The PDK used here is ASAP7 with modified .lib files: the timing, capacitance and power values were changed, while the .lef, .gds and wire RC files are unchanged. All results below are for the modified .lib, and differ from what the original PDK gives.

## src/rtl/serial_full_adder.sv

```systemverilog
// serial_full_adder: bit-serial WIDTH-bit adder with one full-adder cell and valid/ready handshakes
module serial_full_adder #(
  parameter int WIDTH = 8
) (
  input  logic             clk,
  input  logic             rst,
  input  logic             in_valid,
  output logic             in_ready,
  input  logic [WIDTH-1:0] a,
  input  logic [WIDTH-1:0] b,
  input  logic             cin,
  output logic             out_valid,
  input  logic             out_ready,
  output logic [WIDTH-1:0] sum,
  output logic             cout,
  output logic             busy
);
  localparam int CW = $clog2(WIDTH) + 1;
  typedef enum logic [1:0] {IDLE, SHIFT, DONE} state_t;
  state_t state_q, state_d;
  logic [WIDTH-1:0] a_sr_q, a_sr_d, b_sr_q, b_sr_d, sum_sr_q, sum_sr_d, sum_q, sum_d;
  logic [CW-1:0] cnt_q, cnt_d;
  logic carry_q, carry_d, cout_q, cout_d, s, last;
  logic [WIDTH:0] sh;
  always_comb begin
    s = a_sr_q[0] ^ b_sr_q[0] ^ carry_q;
    sh = {s, sum_sr_q};
    last = cnt_q == CW'(WIDTH - 1);
    state_d = state_q;
    a_sr_d = a_sr_q;
    b_sr_d = b_sr_q;
    sum_sr_d = sum_sr_q;
    carry_d = carry_q;
    cnt_d = cnt_q;
    sum_d = sum_q;
    cout_d = cout_q;
    if (state_q == IDLE && in_valid) begin
      a_sr_d = a;
      b_sr_d = b;
      carry_d = cin;
      sum_sr_d = '0;
      cnt_d = '0;
      state_d = SHIFT;
    end else if (state_q == SHIFT) begin
      a_sr_d = a_sr_q >> 1;
      b_sr_d = b_sr_q >> 1;
      carry_d = (a_sr_q[0] & b_sr_q[0]) | (carry_q & (a_sr_q[0] ^ b_sr_q[0]));
      sum_sr_d = sh[WIDTH:1];
      cnt_d = cnt_q + CW'(1);
      state_d = last ? DONE : SHIFT;
      sum_d = last ? sh[WIDTH:1] : sum_q;
      cout_d = last ? carry_d : cout_q;
    end else if (state_q == DONE && out_ready) begin
      state_d = IDLE;
    end
  end
  always_ff @(posedge clk) begin
    if (rst) begin
      state_q <= IDLE;
      a_sr_q <= '0;
      b_sr_q <= '0;
      sum_sr_q <= '0;
      carry_q <= 1'b0;
      cnt_q <= '0;
      sum_q <= '0;
      cout_q <= 1'b0;
    end else begin
      state_q <= state_d;
      a_sr_q <= a_sr_d;
      b_sr_q <= b_sr_d;
      sum_sr_q <= sum_sr_d;
      carry_q <= carry_d;
      cnt_q <= cnt_d;
      sum_q <= sum_d;
      cout_q <= cout_d;
    end
  end
  assign in_ready = state_q == IDLE;
  assign out_valid = state_q == DONE;
  assign busy = state_q != IDLE;
  assign sum = sum_q;
  assign cout = cout_q;
endmodule

```

## config.mk

```make
export PLATFORM = asap7
export DESIGN_NAME = serial_full_adder
export DESIGN_NICKNAME = d
export VERILOG_FILES = /design/src/rtl/serial_full_adder.sv
export SDC_FILE = /design/constraint.sdc
export NUM_CORES = 1
export LEC_CHECK = 0
export BUFFER_PORTS_ARGS = -buffer_cell BUFx2_ASAP7_75t_R
export CORE_UTILIZATION = 30
export CORNER = TC
export CTS_CLUSTER_SIZE = 28
export DETAILED_ROUTE_END_ITERATION = 16
export GPL_TIMING_DRIVEN = 0
export PLACE_DENSITY_LB_ADDON = 0.05
export REMOVE_ABC_BUFFERS = 1
export SLEW_MARGIN = 20
export SYNTH_ARGS = -nofsm -noshare
export SYNTH_HDL_FRONTEND = slang
export SYNTH_SLANG_ARGS = --single-unit
export TC_NLDM_LIB_FILES = /design/modified/asap7sc7p5t_AO_RVT_TT_nldm_211120.lib /design/modified/asap7sc7p5t_INVBUF_RVT_TT_nldm_220122.lib /design/modified/asap7sc7p5t_OA_RVT_TT_nldm_211120.lib /design/modified/asap7sc7p5t_SIMPLE_RVT_TT_nldm_211120.lib /design/modified/asap7sc7p5t_SEQ_RVT_TT_nldm_220123.lib
```

## constraint.sdc

```tcl
# times in ps, capacitances in fF
create_clock -name clk -period 330 [get_ports clk]
set_clock_uncertainty 15 [all_clocks]
set_input_delay 66 -clock clk [delete_from_list [all_inputs] [get_ports clk]]
set_output_delay 66 -clock clk [all_outputs]
set_load 2 [all_outputs]
```

## asap7_excerpts/config.mk

```make
# From asap7/config.mk (excerpt)
# The design's config.mk overrides what is set with ?=.
export DONT_USE_CELLS          = *x1p*_ASAP7* *xp*_ASAP7*
export DONT_USE_CELLS          += SDF* ICG*
export IO_PLACER_H             ?= M4
export IO_PLACER_V             ?= M5
export PLACE_DENSITY ?= 0.60
export MIN_ROUTING_LAYER       ?= M2
export MIN_CLK_ROUTING_LAYER   ?= M4
export MAX_ROUTING_LAYER       ?= M7
```

## asap7_excerpts/tech.lef

```lef
# From asap7/lef/asap7_tech_1x_201209.lef (excerpt)
LAYER M1
  TYPE ROUTING ;
  DIRECTION VERTICAL ;
  PITCH 0.036 ;
  WIDTH 0.018 ;
END M1
LAYER M2
  TYPE ROUTING ;
  DIRECTION HORIZONTAL ;
  WIDTH 0.018 ;
  PITCH 0.045 0.036 ;
END M2
LAYER M3
  TYPE ROUTING ;
  DIRECTION VERTICAL ;
  PITCH 0.036 ;
  WIDTH 0.018 ;
END M3
LAYER M4
  TYPE ROUTING ;
  DIRECTION HORIZONTAL ;
  PITCH 0.048 ;
  WIDTH 0.024 ;
END M4
LAYER M5
  TYPE ROUTING ;
  DIRECTION VERTICAL ;
  PITCH 0.048 ;
  WIDTH 0.024 ;
END M5
LAYER M6
  TYPE ROUTING ;
  DIRECTION HORIZONTAL ;
  PITCH 0.064 ;
  WIDTH 0.032 ;
END M6
LAYER M7
  TYPE ROUTING ;
  DIRECTION VERTICAL ;
  PITCH 0.064 ;
  WIDTH 0.032 ;
  TYPE ROUTING ;
  DIRECTION VERTICAL ;
END M7
# From asap7/lef/asap7sc7p5t_28_R_1x_220121a.lef (excerpt)
SITE asap7sc7p5t
  CLASS CORE ;
  SIZE 0.054 BY 0.270 ;
END asap7sc7p5t
```

## asap7_excerpts/setRC.tcl

```tcl
# From asap7/setRC.tcl (excerpt)
# Resistance in kohm and capacitance in fF, per um of wire. Final timing uses extracted values instead.
set_layer_rc -layer M2 -resistance 4.62311E-02 -capacitance 1.84542E-01
set_layer_rc -layer M3 -resistance 3.63251E-02 -capacitance 1.53955E-01
set_layer_rc -layer M4 -resistance 2.03083E-02 -capacitance 1.89434E-01
set_layer_rc -layer M5 -resistance 1.93005E-02 -capacitance 1.71593E-01
set_layer_rc -layer M6 -resistance 1.18619E-02 -capacitance 1.76146E-01
set_layer_rc -layer M7 -resistance 1.25311E-02 -capacitance 1.47030E-01
set_wire_rc -signal -resistance 3.23151E-02 -capacitance 1.73323E-01
set_wire_rc -clock -resistance 5.13971E-02 -capacitance 1.44549E-01
```

## asap7_excerpts/modified/cells.lib

```liberty
/* modified .lib (not the original values) */
/* An excerpt, not the whole library; the values are the modified ones that the flow read. It holds,
   for a selection of cell families, the type with the most instances after synthesis of the first
   run. It also covers part of the worst setup path after layout of the first run. Delay tables are
   given for some arcs of that path, cut to the rows and columns near its slews and loads. Further
   tables are examples, with their first few index points only. Units and nominal conditions, the
   same in each file, are given once. Other cells, attributes and tables are omitted. */
/* /design/modified/asap7sc7p5t_AO_RVT_TT_nldm_211120.lib (modified) */
library (asap7sc7p5t_AO_RVT_TT_nldm_211120) {
  delay_model : table_lookup;
  capacitive_load_unit (1,ff);
  leakage_power_unit : "1pW";
  time_unit : "1ps";
  voltage_unit : "1V";
  nom_voltage : 0.7;
  lu_table_template (delay_template_7x7_x1) {
    variable_1 : input_net_transition;
    variable_2 : total_output_net_capacitance;
  }
  cell (AO32x1_ASAP7_75t_R) {
    area : 0.11664;
    leakage_power () {
      value : 49.9582;
    }
    pin (Y) {
      direction : output;
      function : "(A1 * A2 * A3) + (B1 * B2)";
      timing () {
        related_pin : "A1";
        timing_sense : positive_unate;
        timing_type : combinational;
        cell_rise (delay_template_7x7_x1) {
          index_1 ("5, 10, 20");
          index_2 ("0.72, 1.44");
          values ( \
            "22.7956, 26.5763", \
            "24.1278, 27.9638", \
            "27.2884, 31.1142" \
          );
        }
      }
    }
    pin (A1) {
      direction : input;
      capacitance : 0.527519;
    }
    pin (A2) {
      direction : input;
      capacitance : 0.437716;
    }
    pin (A3) {
      direction : input;
      capacitance : 0.488593;
    }
    pin (B1) {
      direction : input;
      capacitance : 0.465204;
    }
    pin (B2) {
      direction : input;
      capacitance : 0.42119;
    }
  }
}
/* /design/modified/asap7sc7p5t_INVBUF_RVT_TT_nldm_220122.lib (modified) */
library (asap7sc7p5t_INVBUF_RVT_TT_nldm_211120) {
  lu_table_template (delay_template_7x7_x1) {
    variable_1 : input_net_transition;
    variable_2 : total_output_net_capacitance;
  }
  cell (BUFx3_ASAP7_75t_R) {
    area : 0.08748;
    leakage_power () {
      value : 106.411;
    }
    pin (Y) {
      direction : output;
      function : "A";
    }
    pin (A) {
      direction : input;
      capacitance : 0.87513;
    }
  }
  cell (BUFx6f_ASAP7_75t_R) {
    area : 0.1458;
    pin (Y) {
      direction : output;
      function : "A";
      timing () {
        related_pin : "A";
        timing_sense : positive_unate;
        timing_type : combinational;
        cell_fall (delay_template_7x7_x1) {
          index_1 ("10, 20, 40");
          index_2 ("2.88, 5.76");
          values ( \
            "32.5419, 36.6826", \
            "39.1191, 43.2012", \
            "50.1836, 54.4682" \
          );
        }
      }
    }
    pin (A) {
      direction : input;
      capacitance : 1.67199;
    }
  }
  cell (INVx1_ASAP7_75t_R) {
    area : 0.04374;
    leakage_power () {
      value : 28.1373;
    }
    pin (Y) {
      direction : output;
      function : "!A";
    }
    pin (A) {
      direction : input;
      capacitance : 0.619928;
    }
  }
  cell (INVx4_ASAP7_75t_R) {
    area : 0.08748;
    pin (Y) {
      direction : output;
      function : "!A";
      timing () {
        related_pin : "A";
        timing_sense : negative_unate;
        timing_type : combinational;
        cell_fall (delay_template_7x7_x1) {
          index_1 ("20, 40, 80, 160");
          index_2 ("2.88, 5.76");
          values ( \
            "14.7249, 19.8529", \
            "19.2852, 26.4556", \
            "25.1054, 35.0302", \
            "32.4078, 45.9905" \
          );
        }
      }
    }
    pin (A) {
      direction : input;
      capacitance : 2.33645;
    }
  }
}
/* /design/modified/asap7sc7p5t_OA_RVT_TT_nldm_211120.lib (modified) */
library (asap7sc7p5t_OA_RVT_TT_nldm_211120) {
  lu_table_template (delay_template_7x7_x1) {
    variable_1 : input_net_transition;
    variable_2 : total_output_net_capacitance;
  }
  power_lut_template (power_template_7x7_x1) {
    variable_1 : input_transition_time;
    variable_2 : total_output_net_capacitance;
  }
  cell (OA21x2_ASAP7_75t_R) {
    area : 0.10206;
    leakage_power () {
      value : 71.1288;
    }
    pin (Y) {
      direction : output;
      function : "(A1 * B) + (A2 * B)";
      timing () {
        related_pin : "A1";
        timing_sense : positive_unate;
        timing_type : combinational;
        cell_rise (delay_template_7x7_x1) {
          index_1 ("5, 10");
          index_2 ("1.44, 2.88");
          values ( \
            "21.8763, 25.7012", \
            "23.4537, 27.276" \
          );
        }
      }
      internal_power () {
        related_pin : "B";
        when : "(!A1 * A2)";
        rise_power (power_template_7x7_x1) {
          index_1 ("5, 10, 20");
          index_2 ("1.44, 2.88, 5.76");
          values ( \
            "0.118426, 0.124149, 0.129955", \
            "0.115901, 0.121452, 0.127406", \
            "0.113048, 0.115618, 0.122085" \
          );
        }
      }
    }
    pin (A1) {
      direction : input;
      capacitance : 0.826479;
    }
    pin (A2) {
      direction : input;
      capacitance : 0.871488;
    }
    pin (B) {
      direction : input;
      capacitance : 0.853254;
    }
  }
}
/* /design/modified/asap7sc7p5t_SIMPLE_RVT_TT_nldm_211120.lib (modified) */
library (asap7sc7p5t_SIMPLE_RVT_TT_nldm_211120) {
  lu_table_template (delay_template_7x7_x1) {
    variable_1 : input_net_transition;
    variable_2 : total_output_net_capacitance;
  }
  power_lut_template (power_template_7x7_x1) {
    variable_1 : input_transition_time;
    variable_2 : total_output_net_capacitance;
  }
  cell (AND2x2_ASAP7_75t_R) {
    area : 0.08748;
    leakage_power () {
      value : 88.3737;
    }
    pin (Y) {
      direction : output;
      function : "(A * B)";
      timing () {
        related_pin : "A";
        timing_sense : positive_unate;
        timing_type : combinational;
        cell_rise (delay_template_7x7_x1) {
          index_1 ("5, 10");
          index_2 ("1.44, 2.88, 5.76");
          values ( \
            "27.4702, 32.5357, 41.3365", \
            "29.1826, 34.2328, 43.0675" \
          );
        }
      }
    }
    pin (A) {
      direction : input;
      capacitance : 0.468826;
    }
    pin (B) {
      direction : input;
      capacitance : 0.510532;
    }
  }
  cell (FAx1_ASAP7_75t_R) {
    area : 0.20412;
    leakage_power () {
      value : 180.361;
    }
    pin (CON) {
      direction : output;
      function : "(!A * !B) + (!A * !CI) + (!B * !CI)";
      timing () {
        related_pin : "A";
        timing_sense : negative_unate;
        timing_type : combinational;
        cell_rise (delay_template_7x7_x1) {
          index_1 ("5, 10, 20");
          index_2 ("0.72, 1.44, 2.88");
          values ( \
            "25.4524, 32.9187, 47.7698", \
            "27.5725, 35.1101, 49.943", \
            "31.3661, 38.8943, 53.7862" \
          );
        }
      }
    }
    pin (SN) {
      direction : output;
      function : "(A * B * !CI) + (A * !B * CI) + (!A * B * CI) + (!A * !B * !CI)";
    }
    pin (A) {
      direction : input;
      capacitance : 2.61255;
    }
    pin (B) {
      direction : input;
      capacitance : 2.8553;
    }
    pin (CI) {
      direction : input;
      capacitance : 2.13708;
    }
  }
  cell (NAND2x1_ASAP7_75t_R) {
    area : 0.08748;
    leakage_power () {
      value : 69.339;
    }
    pin (Y) {
      direction : output;
      function : "(!A) + (!B)";
    }
    pin (A) {
      direction : input;
      capacitance : 0.980281;
    }
    pin (B) {
      direction : input;
      capacitance : 0.980428;
    }
  }
  cell (NAND2x2_ASAP7_75t_R) {
    area : 0.1458;
    pin (Y) {
      direction : output;
      function : "(!A) + (!B)";
      timing () {
        related_pin : "B";
        timing_sense : negative_unate;
        timing_type : combinational;
        cell_rise (delay_template_7x7_x1) {
          index_1 ("20, 40");
          index_2 ("1.44, 2.88, 5.76");
          values ( \
            "22.8664, 28.7628, 38.7624", \
            "30.575, 38.4989, 51.1396" \
          );
        }
      }
    }
    pin (A) {
      direction : input;
      capacitance : 1.90283;
    }
    pin (B) {
      direction : input;
      capacitance : 2.01912;
    }
  }
  cell (NOR2x1_ASAP7_75t_R) {
    area : 0.08748;
    leakage_power () {
      value : 73.0359;
    }
    pin (Y) {
      direction : output;
      function : "(!A * !B)";
      timing () {
        related_pin : "A";
        timing_sense : negative_unate;
        timing_type : combinational;
        cell_rise (delay_template_7x7_x1) {
          index_1 ("5, 10");
          index_2 ("0.72, 1.44, 2.88");
          values ( \
            "11.2054, 14.5927, 21.2658", \
            "13.0207, 16.4348, 23.1426" \
          );
        }
      }
      internal_power () {
        related_pin : "B";
        rise_power (power_template_7x7_x1) {
          index_1 ("5, 10, 20");
          index_2 ("0.72, 1.44");
          values ( \
            "0.145972, 0.148833", \
            "0.141344, 0.145746", \
            "0.138166, 0.140512" \
          );
        }
      }
    }
    pin (A) {
      direction : input;
      capacitance : 1.0314;
    }
    pin (B) {
      direction : input;
      capacitance : 1.0477;
    }
  }
  cell (OR4x1_ASAP7_75t_R) {
    area : 0.10206;
    leakage_power () {
      value : 59.514;
    }
    pin (Y) {
      direction : output;
      function : "(A) + (B) + (C) + (D)";
      timing () {
        related_pin : "A";
        timing_sense : positive_unate;
        timing_type : combinational;
        cell_rise (delay_template_7x7_x1) {
          index_1 ("5, 10, 20");
          index_2 ("0.72, 1.44, 2.88");
          values ( \
            "16.8706, 20.7028, 27.9815", \
            "18.9892, 22.8032, 30.0888", \
            "22.6329, 26.4491, 33.7441" \
          );
        }
      }
    }
    pin (A) {
      direction : input;
      capacitance : 0.798875;
    }
    pin (B) {
      direction : input;
      capacitance : 0.739486;
    }
    pin (C) {
      direction : input;
      capacitance : 0.734021;
    }
    pin (D) {
      direction : input;
      capacitance : 0.760091;
    }
  }
  cell (XNOR2x2_ASAP7_75t_R) {
    area : 0.16038;
    leakage_power () {
      value : 108.807;
    }
    pin (Y) {
      direction : output;
      function : "(A * B) + (!A * !B)";
      timing () {
        related_pin : "A";
        timing_sense : positive_unate;
        timing_type : combinational;
        when : "B";
        cell_rise (delay_template_7x7_x1) {
          index_1 ("5, 10, 20");
          index_2 ("1.44, 2.88");
          values ( \
            "39.1022, 45.7012", \
            "41.1639, 47.7621", \
            "45.1782, 51.7545" \
          );
        }
      }
    }
    pin (A) {
      direction : input;
      capacitance : 1.29363;
    }
    pin (B) {
      direction : input;
      capacitance : 1.25066;
    }
  }
}
/* /design/modified/asap7sc7p5t_SEQ_RVT_TT_nldm_220123.lib (modified) */
library (asap7sc7p5t_SEQ_RVT_TT_nldm_220123) {
  lu_table_template (delay_template_7x7) {
    variable_1 : input_net_transition;
    variable_2 : total_output_net_capacitance;
  }
  power_lut_template (passive_power_template_7x1) {
    variable_1 : input_transition_time;
  }
  cell (DFFHQNx1_ASAP7_75t_R) {
    area : 0.2916;
    leakage_power () {
      value : 114.868;
    }
    pin (QN) {
      direction : output;
      function : "IQN";
    }
    pin (CLK) {
      direction : input;
      capacitance : 0.583925;
      internal_power () {
        when : "(!D * !QN)";
        fall_power (passive_power_template_7x1) {
          index_1 ("5, 10");
          values ( \
            "0.52793, 0.524773" \
          );
        }
      }
    }
    pin (D) {
      direction : input;
      capacitance : 0.687351;
    }
    ff (IQN,IQNN) {
      clocked_on : "CLK";
      next_state : "!D";
    }
  }
  cell (DFFHQNx2_ASAP7_75t_R) {
    area : 0.30618;
    pin (QN) {
      direction : output;
      function : "IQN";
      timing () {
        related_pin : "CLK";
        timing_sense : non_unate;
        timing_type : rising_edge;
        cell_fall (delay_template_7x7) {
          index_1 ("40, 80");
          index_2 ("5.76, 11.52, 23.04");
          values ( \
            "79.7833, 92.9665, 114.119", \
            "87.2869, 100.475, 121.68" \
          );
        }
      }
    }
    pin (CLK) {
      direction : input;
      capacitance : 0.584077;
    }
    pin (D) {
      direction : input;
      capacitance : 0.687606;
    }
    ff (IQN,IQNN) {
      clocked_on : "CLK";
      next_state : "!D";
    }
  }
}
```

Results with the modified .lib:
; ---- After elaboration in Yosys (flattened, before gate mapping)
; Index checks and enable logic that the tools add are counted.
[totals]
reg_bits = 40
in_bits = 21
out_inout_bits = 12
wordCells = 38
[classes]
add_sub_neg = 1
eq_ne = 3
muxes = 10
bitwise_logic = 6
n_reduce_logical = 9
[op_table]
columns = op, n
row1 = two-way mux 8 bit, 4
row2 = two-way mux 2 bit, 3
row3 = nonzero test 2 bit, 3
row4 = adder 4 x 1 -> 4 bit (second input constant), 1
row5 = equality test 4 x 3 -> 1 bit (second input constant), 1
row6 = two-way mux 1 bit, 3
row7 = AND reduction 3 bit, 1
row8 = nonzero test 3 bit, 1
row9 = AND 1 bit, 2
row10 = equality test 2 x 1 -> 1 bit (second input constant), 1
row11 = equality test 2 bit (second input constant), 1
row12 = logical AND 1 bit, 2
row13 = logical NOT 2 bit, 1
row14 = OR reduction 2 bit, 1
row15 = bitwise XOR 1 bit, 2
row16 = NOT 1 bit, 1
row17 = OR 1 bit, 1

; ---- Logic depth before layout (Yosys ltp)
; Gate-level depths: netlist of the first run.
[depth]
word_depth = 5
depth_mapped = 5
depth_no_buf = 4

; ---- Least setup slack after synthesis of the first run
; Ideal clock, no wire load.
[synth_timing]
path_kind = input to register
from = input rst
to = register a_sr_q[0]
setup_ps = 19.4
arrival_time_ps = 285.6
required_ps = 295.6
path_slack_ps = 10.0
stages = 4
n_path_buf = 2
path_cell_list = BUFx3 > INVx2 > BUFx2 > OA21x2
[synth_rtl]
columns = element, line
row1 = start: declaration, 6  ; input logic rst,
row2 = end signal: assignment, 69  ; a_sr_q <= a_sr_d;
row3 = end: declaration, 21  ; logic [WIDTH-1:0] a_sr_q, a_sr_d, b_sr_q, b_sr_d, sum_sr_q, sum_sr_d, sum_q, sum_d;
; No word-level cell between the ends.

; ---- Worst setup path after layout of the first run
[layout_timing]
from = register state_q[1]
to = output in_ready
[layout_via]
elab_chain_cells = 1
[layout_rtl]
columns = element, line
row1 = start: declaration, 20  ; state_t state_q, state_d;
row2 = start signal: assignment, 68  ; state_q <= state_d;
row3 = logical NOT 2 bit, 78  ; assign in_ready = state_q == IDLE;
row4 = end: declaration, 8  ; output logic in_ready,
; No other way between the ends.

; ---- The excerpt's cells in the synthesized netlist of the first run
[synth_cell_usage]
columns = cell, n, total_area_um2
row1 = DFFHQNx1, 39, 11.372
row2 = INVx1, 32, 1.400
row3 = OA21x2, 27, 2.756
row4 = NOR2x1, 18, 1.575
row5 = AO32x1, 11, 1.283
row6 = NAND2x1, 10, 0.875
row7 = BUFx3, 5, 0.437
row8 = BUFx6f, 3, 0.437
row9 = NAND2x2, 2, 0.292
row10 = OR4x1, 2, 0.204
row11 = AND2x2, 2, 0.175
row12 = FAx1, 1, 0.204
row13 = XNOR2x2, 1, 0.160
row14 = other types (14), 39, 4.287
row15 = all cells, 192, 25.457

; ---- Worst setup path after layout of the first run, arc by arc
; Loads are pin plus wire capacitance. Wire resistance can move a delay away from a plain table lookup.
[layout_launch]
path_kind = register to output
launch_clock_arrival_ps = 118.4
[layout_arcs]
columns = cell, pins, edges, input_wire_delay_ps, input_slew_ps, fanout, load_cap_fF, cell_delay_ps
row1 = DFFHQNx2, CLK -> QN, rise -> fall, 0.0, 77.1, 4, 5.77, 86.3
row2 = NAND2x2, B -> Y, fall -> rise, 1.1, 40.0, 3, 4.80, 46.5
row3 = INVx4, A -> Y, rise -> fall, 0.8, 55.5, 2, 2.94, 21.6
row4 = BUFx6f, A -> Y, fall -> fall, 0.4, 25.0, 1, 2.39, 41.1
[layout_path_end]
arrival_time_ps = 316.6
required_ps = 249.0
path_slack_ps = -67.6

Results with the modified .lib:
==> results of run 1 <==
[report_power, final]
part	switching [mW]	total, mW	internal [mW]
Sequential	0.00431	0.140	0.135
Combinational	0.0300	0.0529	0.0229
Clock	0.0547	0.0833	0.0286
[stage by stage]
| step | setup TNS (ps) | hold WS [ps] |
|---|---|---|
| floorplan | -118.5 | 35.80 |
| global placement | -916.1 | 37.16 |
| detailed placement | -920.4 | 37.68 |
| CTS | -256.2 | 1.143 |
| global route | -389.8 | 0.6425 |
| finish | -251.8 | 2.637 |
[layer usage]
| metal | share of wire (%) | vias to the layer above | routed length, um |
|---|---|---|---|
| M1 | - | 800 | - |
| M2 | 45 | 1068 | 245 |
| M3 | 45 | 87 | 248 |
| M4 | 6.2 | 27 | 34 |
| M5 | 3.8 | 0 | 21 |
| M6 | 0 | 0 | 0 |
| M7 | 0 | - | 0 |
[placed cells by master (no fill, tap or decap), drive strengths merged]
cell type,count
AO21,7
OA211,11
DFFHQN,39
OAI21,1
AND2,4
AO32,11
NAND2,13
AND4,2
BUF,73
NOR2,19
FA,1
OA21,29
OA222,4
AND3,2
OR4,3
INV,37
AOI21,3
OR3,2
XNOR2,1
NOR3,1
[flip-flops by register name, indices dropped and copies added (netlist names)]
signal and count:
cnt_q 4, sum 8, a_sr_q 8, carry_q 1, state_q 2, sum_sr_q 7
cout 1, b_sr_q 8
[cell families after synthesis]
kind of cell / after synthesis / share of synthesized area, %
AOI/OAI and AO/OA: 64 / 27.89
xor gates and xnor gates: 1 / 0.6300
adders and majority gates: 1 / 0.8018
buffers and inverters: 46 / 10.77
DFF: 39 / 44.67
and+or+nand+nor: 41 / 15.23
[cell type report]
| class | count | area (um^2) | area share, % |
|---|---|---|---|
| Timing Repair Buffer | 66 | 5.599 | 16.42 |
| Clock buffer | 7 | 0.7144 | 2.096 |
| Inverter | 35 | 1.881 | 5.518 |
| Multi-Input combinational cell | 114 | 12.41 | 36.40 |
| Timing Repair inverter | 1 | 0.1166 | 0.3422 |
| Tap cell | 66 | 1.925 | 5.646 |
| Clock inverter | 1 | 0.04374 | 0.1283 |
| Sequential cell | 39 | 11.40 | 33.45 |
[what timing repair did]
item / in CTS / in global routing
pin swaps: 4 / 7
endpoints found under the hold margin: 18 / 1
setup buffers: 12 / 4
cloned: 7 / 1
hold buffers: 18 / 1
endpoints found under the setup margin: 39 / 30
resized for setup: 39 / 10
[worst min-delay path by stage]
stage               cells after the start  startpoint         end  slack, ps
finish                                  2         rst   a_sr_q[7]          3
global route                            2         rst   a_sr_q[7]        0.6
CTS                                     4   out_ready  state_q[1]          1
detailed placement                      1      sum[7]      sum[7]         38
global placement                        1      sum[7]      sum[7]         37
floorplan                               1        cout        cout         36
==> impl_metrics.env, run 1 <==
export IMPL_drt_iter0_drc=41
export IMPL_maxSlewHeadroom_pct=47.10
export IMPL_cp_max_fo=4
export IMPL_start_util_pct=31.12
export IMPL_first_pass_iters=3
export IMPL_dieArea_um2=125.7
export IMPL_wl_per_cell_um=1.669
export IMPL_drive_gt1_share_pct=55.51
export IMPL_r2r_start="state_q[0]"
export IMPL_p_leak_nw=16.69
export IMPL_syn_avg_cell_area_um2=0.1326
export IMPL_clk_path_buf_depth=2
export IMPL_cp_top_family="flip-flops"
export IMPL_violations="negative setup slack"
export IMPL_worstSetupPathType="reg2out"
export IMPL_grt_use_m4_pct=1.872
export IMPL_reg2reg_to="sum[5]"
export IMPL_cp_start_kind="register"
export IMPL_ys_seq_elements=39
export IMPL_fill_cells=429
export IMPL_power_total_mw=0.2759
export IMPL_portBuffers=32
export IMPL_htree_levels=2
export IMPL_grt_overflow=0
export IMPL_min_period_ps=397.6
export IMPL_cap_violations=0
export IMPL_synthTopCellsByArea="DFFHQNx1 (45%), OA21x2 (11%), NOR2x1 (6.2%)"
export IMPL_path_depth=3
export IMPL_area_delta_synth_final_pct=33.90
export IMPL_gp_congestion=0.5036
export IMPL_coreArea_um2=81.79
export IMPL_crit_slowest_cell="DFFHQNx2"
export IMPL_max_stage_delay_ps=86
export IMPL_final_cell_area_um2=34.09
export IMPL_synth_area_um2=25.46
export IMPL_vias_per_cell=6.024
export IMPL_synth_common_cells="DFFHQNx1 (39), INVx1 (32), OA21x2 (27), NOR2x1 (18)"
export IMPL_diodes=0
export IMPL_clkTransAtPathRegs_ps=77
export IMPL_track_usage_pct=5.668
export IMPL_yosysTopAreaCellShare_pct=44.67
export IMPL_tightest_slew_ps=169.3
export IMPL_dp_cells=279
export IMPL_grt_first_pass_wirelength_um=905
export IMPL_p_per_area_mw_per_mm2=8094
export IMPL_cts_root_buf="BUFx2"
export IMPL_die_h_um=11.21
export IMPL_ant_nets=0
export IMPL_final_nets=284
export IMPL_ios=33
export IMPL_yosys_warnings=1
export IMPL_ir_worst_vdd_uv=1854
export IMPL_finalCritPeriodShare_pct=120.5
export IMPL_placed_area_um2=28.58
export IMPL_post_route_drc_count=0
export IMPL_grt_busiest_layer="M2"
export IMPL_grt_max_degree=20
export IMPL_fp_dieW_um=11.21
export IMPL_ys_types=27
export IMPL_cts_made_buffers=5
export IMPL_use_m3_pct=10.77
export IMPL_path_buf_inv=2
export IMPL_grt_pass1_vias=1970
export IMPL_rsz0062_at_grt="true"
export IMPL_place_ws_ps=-72.21
export IMPL_async_reset_ff_share_pct=0
export IMPL_synth_most_common_cell="DFFHQNx1"
export IMPL_final_core_util_pct=41.68
export IMPL_drt_total_wl_um=549
export IMPL_status="finished with violations"
export IMPL_crit_end="in_ready"
export IMPL_rows=33
export IMPL_netlist_instances=192
export IMPL_arrival_ps=317
export IMPL_max_freq_ghz=2.515
export IMPL_fin_cells=329
export IMPL_reg2reg_slack_ps=-22
export IMPL_critPathLaunch="state_q[1]"
export IMPL_synthFlopType="DFFHQNx1"
export IMPL_hold_viol_final=0
export IMPL_netlist_top_cell_by_area="DFFHQNx1"
export IMPL_slew_viol_final=0
export IMPL_hp_class="in2reg"
export IMPL_seq_area_frac_synth_pct=44.67
export IMPL_path_cells="NAND2x2 -> INVx4 -> BUFx6f"
export IMPL_crit_required_ps=249
export IMPL_clk_latency_ps=118
export IMPL_fin_ws_ps=-67.59
export IMPL_r2r_worst_path_cells=5
export IMPL_setup_viol=6
export IMPL_cts_tree="done"
export IMPL_grt_use_m2_pct=13.04
export IMPL_numClockSinks=39
export IMPL_vias=1982
export IMPL_endpoint_kind="primary output"
export IMPL_hpwlAfterDp_um=327.5
Power figures use the tool's default switching activity.
==> run 2, diff against run 1 <==
--- a/config.mk
+++ b/config.mk
@@ -8,13 +8,13 @@
 export BUFFER_PORTS_ARGS = -buffer_cell BUFx2_ASAP7_75t_R
 export CORE_UTILIZATION = 30
 export CORNER = TC
-export CTS_CLUSTER_SIZE = 28
 export DETAILED_ROUTE_END_ITERATION = 16
 export GPL_TIMING_DRIVEN = 0
-export PLACE_DENSITY_LB_ADDON = 0.05
+export PLACE_DENSITY_LB_ADDON = 0.15
 export REMOVE_ABC_BUFFERS = 1
 export SLEW_MARGIN = 20
 export SYNTH_ARGS = -nofsm -noshare
 export SYNTH_HDL_FRONTEND = slang
 export SYNTH_SLANG_ARGS = --single-unit
 export TC_NLDM_LIB_FILES = /design/modified/asap7sc7p5t_AO_RVT_TT_nldm_211120.lib /design/modified/asap7sc7p5t_INVBUF_RVT_TT_nldm_220122.lib /design/modified/asap7sc7p5t_OA_RVT_TT_nldm_211120.lib /design/modified/asap7sc7p5t_SIMPLE_RVT_TT_nldm_211120.lib /design/modified/asap7sc7p5t_SEQ_RVT_TT_nldm_220123.lib
+export TNS_END_PERCENT = 1
Results with the modified .lib:
==> run 2 against run 1 <==
Compared with the run above:
- final area decreased by 5.6%
- power decreased by 5.0%
- worst hold slack improved by 15 ps
- the run still ends with negative setup slack unresolved
- clock power decreased by 12%
- clock-buffer cell count decreased by 2
- non-clock buffer count decreased by 8
- final cell count decreased by 4.9%
- flip-flop and latch count unchanged
- core utilization decreased by 2.4 points
- critical endpoint is now busy
- maximum frequency decreased by 5.0%
- first-iteration DRC count increased by 46%
- die area unchanged
- largest cell class unchanged
==> impl_metrics.env, run 2 (synthesized netlist as in run 1, its figures left out) <==
export IMPL_arrival_ps=337
export IMPL_final_nets=268
export IMPL_final_cell_area_um2=32.16
export IMPL_cp_max_fo=3
export IMPL_wirelength_m2_um=204
export IMPL_min_period_ps=418.4
export IMPL_path_buf_inv=2
export IMPL_grt_first_pass_wirelength_um=807
export IMPL_r2r_worst_path_cells=6
export IMPL_clkTransAtPathRegs_ps=83
export IMPL_final_common_cell="BUFx2"
export IMPL_grt_max_degree=20
export IMPL_p_leak_nw=14.94
export IMPL_endpoint_kind="primary output"
export IMPL_max_stage_delay_ps=83
export IMPL_p_per_area_mw_per_mm2=8152
export IMPL_drive_gt1_share_pct=53.44
export IMPL_r2r_start="state_q[0]"
export IMPL_worstSetupPathType="reg2out"
export IMPL_cp_top_family="buffers and inverters"
export IMPL_max_freq_ghz=2.390
export IMPL_coreArea_um2=81.79
export IMPL_clk_latency_ps=120
export IMPL_grt_pass1_vias=1781
export IMPL_die_h_um=11.21
export IMPL_cts_tree="done"
export IMPL_gp_congestion=0.5073
export IMPL_grt_overflow=0
export IMPL_path_cells="NAND2x2 -> BUFx6f -> BUFx6f"
export IMPL_ant_nets=0
export IMPL_final_cell_mix="BUFx2 (46), DFFHQNx1 (36), OA21x2 (27), INVx1 (24), NOR2x1 (17)"
export IMPL_vias_per_cell=5.930
export IMPL_crit_path_frequent_cell="BUFx6f"
export IMPL_violations="negative setup slack"
export IMPL_fill_cells=426
export IMPL_hold_slack_ps=17.15
export IMPL_crit_required_ps=249
export IMPL_htree_levels=2
export IMPL_wl_per_cell_um=1.559
export IMPL_finalCritPeriodShare_pct=126.8
export IMPL_tns_ps=-567.0
export IMPL_ios=33
export IMPL_hp_class="in2reg"
export IMPL_numClockSinks=39
export IMPL_maxSlewHeadroom_pct=48.09
export IMPL_area_delta_synth_final_pct=26.34
export IMPL_hpwlAfterDp_um=313.3
export IMPL_track_usage_pct=5.067
export IMPL_critPathLaunch="state_q[1]"
export IMPL_holdPathEnd="b_sr_q[4]"
export IMPL_worstHoldStart="b[4]"
export IMPL_setup_viol=33
export IMPL_rows=33
export IMPL_ir_worst_vdd_uv=1741
export IMPL_start_util_pct=31.12
export IMPL_first_pass_iters=2
export IMPL_wl_m4_um=37
export IMPL_vias=1856
export IMPL_cts_root_buf="BUFx2"
export IMPL_status="finished with violations"
export IMPL_portBuffers=32
export IMPL_hold_viol_final=0
export IMPL_cap_violations=0
export IMPL_tightest_slew_ps=166.1
export IMPL_dieArea_um2=125.7
export IMPL_fp_dieW_um=11.21
export IMPL_placed_area_um2=28.58
export IMPL_slew_viol_final=0
export IMPL_fin_ws_ps=-88.41
export IMPL_drt_iter0_drc=60
export IMPL_reg2reg_to="cnt_q[0]"
export IMPL_wl_m3_um=227
export IMPL_hold_depth=4
export IMPL_crit_slowest_cell="DFFHQNx2"
export IMPL_reg2reg_slack_ps=-32
export IMPL_clk_path_buf_depth=2
export IMPL_place_ws_ps=-75.33
export IMPL_rsz0062_at_grt="true"
export IMPL_diodes=0
export IMPL_cp_start_kind="register"
export IMPL_post_route_drc_count=0
export IMPL_cts_made_buffers=5
export IMPL_drt_total_wl_um=488
==> run 2: tightest hold or removal path: cells and delay by family <==
family          cells  cell delay [ps]
buf+inv             2               63
compound gates      2               49
==> run 2: report_power, final <==
part	switching [mW]	internal [mW]
Clock	0.0577	0.0156
Sequential	0.00434	0.136
Combinational	0.0275	0.0214
Total	0.0896	0.173
==> run 2: repair_timing <==
item | in CTS | in global routing
setup buffers | 6 | 0
endpoints found under the setup margin | 49 | 45
hold buffers | 20 | 0
endpoints found under the hold margin | 18 | 0
gates resized for setup | 41 | 0
pin swaps | 15 | 10
==> run 2: how the worst max path moves through the flow <==
stage | to | slack [ps] | depth (start not counted)
floorplan | sum[5] | -35 | 4
global placement | sum[6] | -76 | 4
detailed placement | sum[6] | -75 | 4
CTS | busy | -92 | 3
global route | busy | -102 | 3
finish | busy | -88 | 3
==> run 2: area by class of cell <==
class	instances	area, um^2	area share, %
well taps	66	1.925	5.984
flip-flops and latches	39	11.42	35.49
inverters	35	1.866	5.802
multi-input cells	107	11.55	35.90
clock inverters	3	0.2187	0.6800
clock buffers	5	0.3645	1.133
repair buffers	58	4.826	15.00
==> run 2: per-stage QoR <==
step,cells,util (%),power (mW)
2_1_floorplan,181,-,0.1754
4_1_cts,313,39.32,0.2632
3_3_place_gp,279,34.94,0.1853
3_5_place_dp,279,34.94,0.1852
5_1_grt,313,39.32,0.2704
6_report,313,39.32,0.2622
==> run 2: routing by layer <==
metal	track usage, %	up-vias	part of all wire, %
M6	0	0	0
M2	10.98	999	42
M1	-	755	-
M7	0	-	0
M3	9.975	80	47
M5	1.542	0	3.7
M4	2.260	22	7.6
==> run 3, diff against run 2 <==
--- a/config.mk
+++ b/config.mk
@@ -5,9 +5,10 @@
 export SDC_FILE = /design/constraint.sdc
 export NUM_CORES = 1
 export LEC_CHECK = 0
-export BUFFER_PORTS_ARGS = -buffer_cell BUFx2_ASAP7_75t_R
+export BUFFER_PORTS_ARGS = -buffer_cell BUFx4_ASAP7_75t_R
 export CORE_UTILIZATION = 30
 export CORNER = TC
+export CTS_BUF_LIST = BUFx4_ASAP7_75t_R
 export DETAILED_ROUTE_END_ITERATION = 16
 export GPL_TIMING_DRIVEN = 0
 export PLACE_DENSITY_LB_ADDON = 0.15
Results with the modified .lib:
==> run 3 against run 2 <==
Compared with the run above:
- highest routed layer unchanged
- sequential power is essentially flat
- non-clock buffer count shrank 16
- global-route usage shrank 0.30 points
- final cell count shrank 5.1%
- power grew 2.2%
- clock power grew 12%
- the flow still finishes with violations (negative setup slack)
- sequential share of layout area grew 0.18 points
- die area is the same
- flip-flop and latch count is the same
- worst hold slack lost 13 ps
==> impl_metrics.env, run 3 (synthesized netlist as in run 1, its figures left out) <==
export IMPL_final_common_cell="DFFHQNx1"
export IMPL_area_delta_synth_final_pct=25.54
export IMPL_dp_cells=279
export IMPL_clkTransAtPathRegs_ps=52
export IMPL_worstSetupPathType="reg2out"
export IMPL_arrival_ps=321
export IMPL_r2r_worst_path_cells=5
export IMPL_hp_class="in2reg"
export IMPL_vias=1743
export IMPL_path_cells="NAND2x2 -> INVx4 -> BUFx6f"
export IMPL_setup_viol=27
export IMPL_drt_iter0_drc=26
export IMPL_start_util_pct=31.12
export IMPL_vias_per_cell=5.869
export IMPL_ir_worst_vdd_uv=1717
export IMPL_final_nets=252
export IMPL_p_int_mw=0.1803
export IMPL_min_period_ps=401.7
export IMPL_numClockSinks=39
export IMPL_seq_power_share_pct=52.0
export IMPL_slew_viol_final=0
export IMPL_gp_congestion=0.5075
export IMPL_cts_made_buffers=5
export IMPL_max_stage_delay_ps=80
export IMPL_cp_start_kind="register"
export IMPL_tightest_slew_ps=145.5
export IMPL_fp_dieW_um=11.21
export IMPL_endpoint_kind="primary output"
export IMPL_ios=33
export IMPL_grt_overflow=0
export IMPL_rsz0062_at_grt="true"
export IMPL_critPathLaunch="state_q[1]"
export IMPL_reg2reg_slack_ps=-32
export IMPL_cap_violations=0
export IMPL_grt_pass1_vias=1687
export IMPL_dieArea_um2=125.7
export IMPL_hpwlAfterDp_um=313.6
export IMPL_htree_levels=2
export IMPL_p_sw_share_pct=32.71
export IMPL_grt_max_degree=20
export IMPL_max_freq_ghz=2.489
export IMPL_cts_tree="done"
export IMPL_fill_cells=415
export IMPL_coreArea_um2=81.79
export IMPL_finalCritPeriodShare_pct=121.7
export IMPL_drt_total_wl_um=466
export IMPL_wl_per_cell_um=1.569
export IMPL_track_usage_pct=4.771
export IMPL_clk_latency_ps=118
export IMPL_worstHoldStart="b[2]"
export IMPL_power_total_mw=0.2680
export IMPL_power_frac_comb_pct=17.5
export IMPL_p_per_area_mw_per_mm2=8386
export IMPL_final_cell_mix="DFFHQNx1 (37), OA21x2 (27), BUFx4 (25), INVx1 (23), NOR2x1 (17)"
export IMPL_diodes=0
export IMPL_pwr_share_clk_pct=30.5
export IMPL_r2r_start="state_q[0]"
export IMPL_fin_cells=297
export IMPL_p_switching_mw=0.08766
export IMPL_crit_slowest_cell="DFFHQNx2"
export IMPL_ant_nets=0
export IMPL_p_leak_nw=15.54
export IMPL_grt_first_pass_wirelength_um=754
export IMPL_first_pass_iters=2
export IMPL_clk_path_buf_depth=2
export IMPL_post_route_drc_count=0
export IMPL_hold_depth=3
export IMPL_holdPathEnd="b_sr_q[2]"
export IMPL_reg2reg_to="sum[5]"
export IMPL_portBuffers=32
export IMPL_violations="negative setup slack"
export IMPL_fin_ws_ps=-71.75
export IMPL_cts_root_buf="BUFx4"
export IMPL_hold_viol_final=0
export IMPL_cp_max_fo=4
export IMPL_rows=33
export IMPL_status="finished with violations"
export IMPL_die_h_um=11.21
export IMPL_maxSlewHeadroom_pct=54.54
export IMPL_crit_required_ps=249
export IMPL_drive_gt1_share_pct=50.22
## run 3: cell count changes in the layout (fill, tap and decap cells not counted), moves of 2 or more
cell,previous run,this run
BUFx2,46,5
BUFx3,13,3
BUFx4,0,25
BUFx4f,0,7
BUFx6f,3,6
INVx4,3,1
## run 3: what timing repair did
item | 4_1_cts | 5_1_grt
setup buffers | 5 | 0
hold buffers | 2 | 3
hold endpoints to repair | 7 | 3
pin swaps | 9 | 12
gates resized for setup | 39 | 4
setup endpoints to repair | 35 | 46
## run 3: how the worst max path moves through the flow
stage / to / slack [ps] / cells past startpoint
2_1_floorplan: sum[5] / -35 / 4
3_3_place_gp: sum[6] / -75 / 4
3_5_place_dp: sum[5] / -73 / 4
4_1_cts: in_ready / -76 / 3
5_1_grt: in_ready / -83 / 3
6_report: in_ready / -72 / 3
## run 3: through the flow
step	setup TNS [ps]	worst slack (ps)	area (um^2)	util [%]	hold WS, ps
floorplan	-118.5	-34.55	24.32	-	35.80
global placement	-813.4	-74.83	29.51	36.08	37.61
detailed placement	-795.5	-73.37	29.51	36.08	38.11
CTS	-444.9	-75.96	31.64	38.68	1.237
global route	-755.7	-83.15	31.96	39.07	0.4124
finish	-396.3	-71.75	31.96	39.07	3.934
## run 3: worst max-delay path, delay by kind of cell (launching register included)
family | cells | cell delay (ps)
flip-flops | 1 | 80
AND/OR/NAND/NOR | 1 | 52
buffers and inverters | 2 | 68
## run 3: area by class of cell
cell class              instances  area [um^2]  area share (%)
flip-flops and latches         39        11.40           35.68
clock buffers                   5       0.5103           1.597
well taps                      66        1.925           6.022
clock inverters                 3       0.2187          0.6843
inverters                      35        1.837           5.748
multi-input cells             107        11.45           35.81
repair buffers                 42        4.622           14.46
## run 3: layer usage
| layer | global-route usage, % | routed length [um] | vias to the layer above | part of all wire (%) |
|---|---|---|---|---|
| M1 | - | - | 723 | - |
| M2 | 10.21 | 199 | 930 | 43 |
| M3 | 9.152 | 213 | 68 | 46 |
| M4 | 2.356 | 34 | 22 | 7.3 |
| M5 | 1.676 | 19 | 0 | 4.1 |
| M6 | 0 | 0 | 0 | 0 |
| M7 | 0 | 0 | - | 0 |
## run 3: power groups by stage
stage	Combinational, mW	Clock, mW	Sequential (mW)
final	0.0469	0.0819	0.139
after global routing	0.0495	0.0873	0.140
after CTS	0.0467	0.0833	0.139
after detailed placement	0.0416	0	0.146
after global placement	0.0416	0	0.146
after floorplan	0.0302	0	0.145
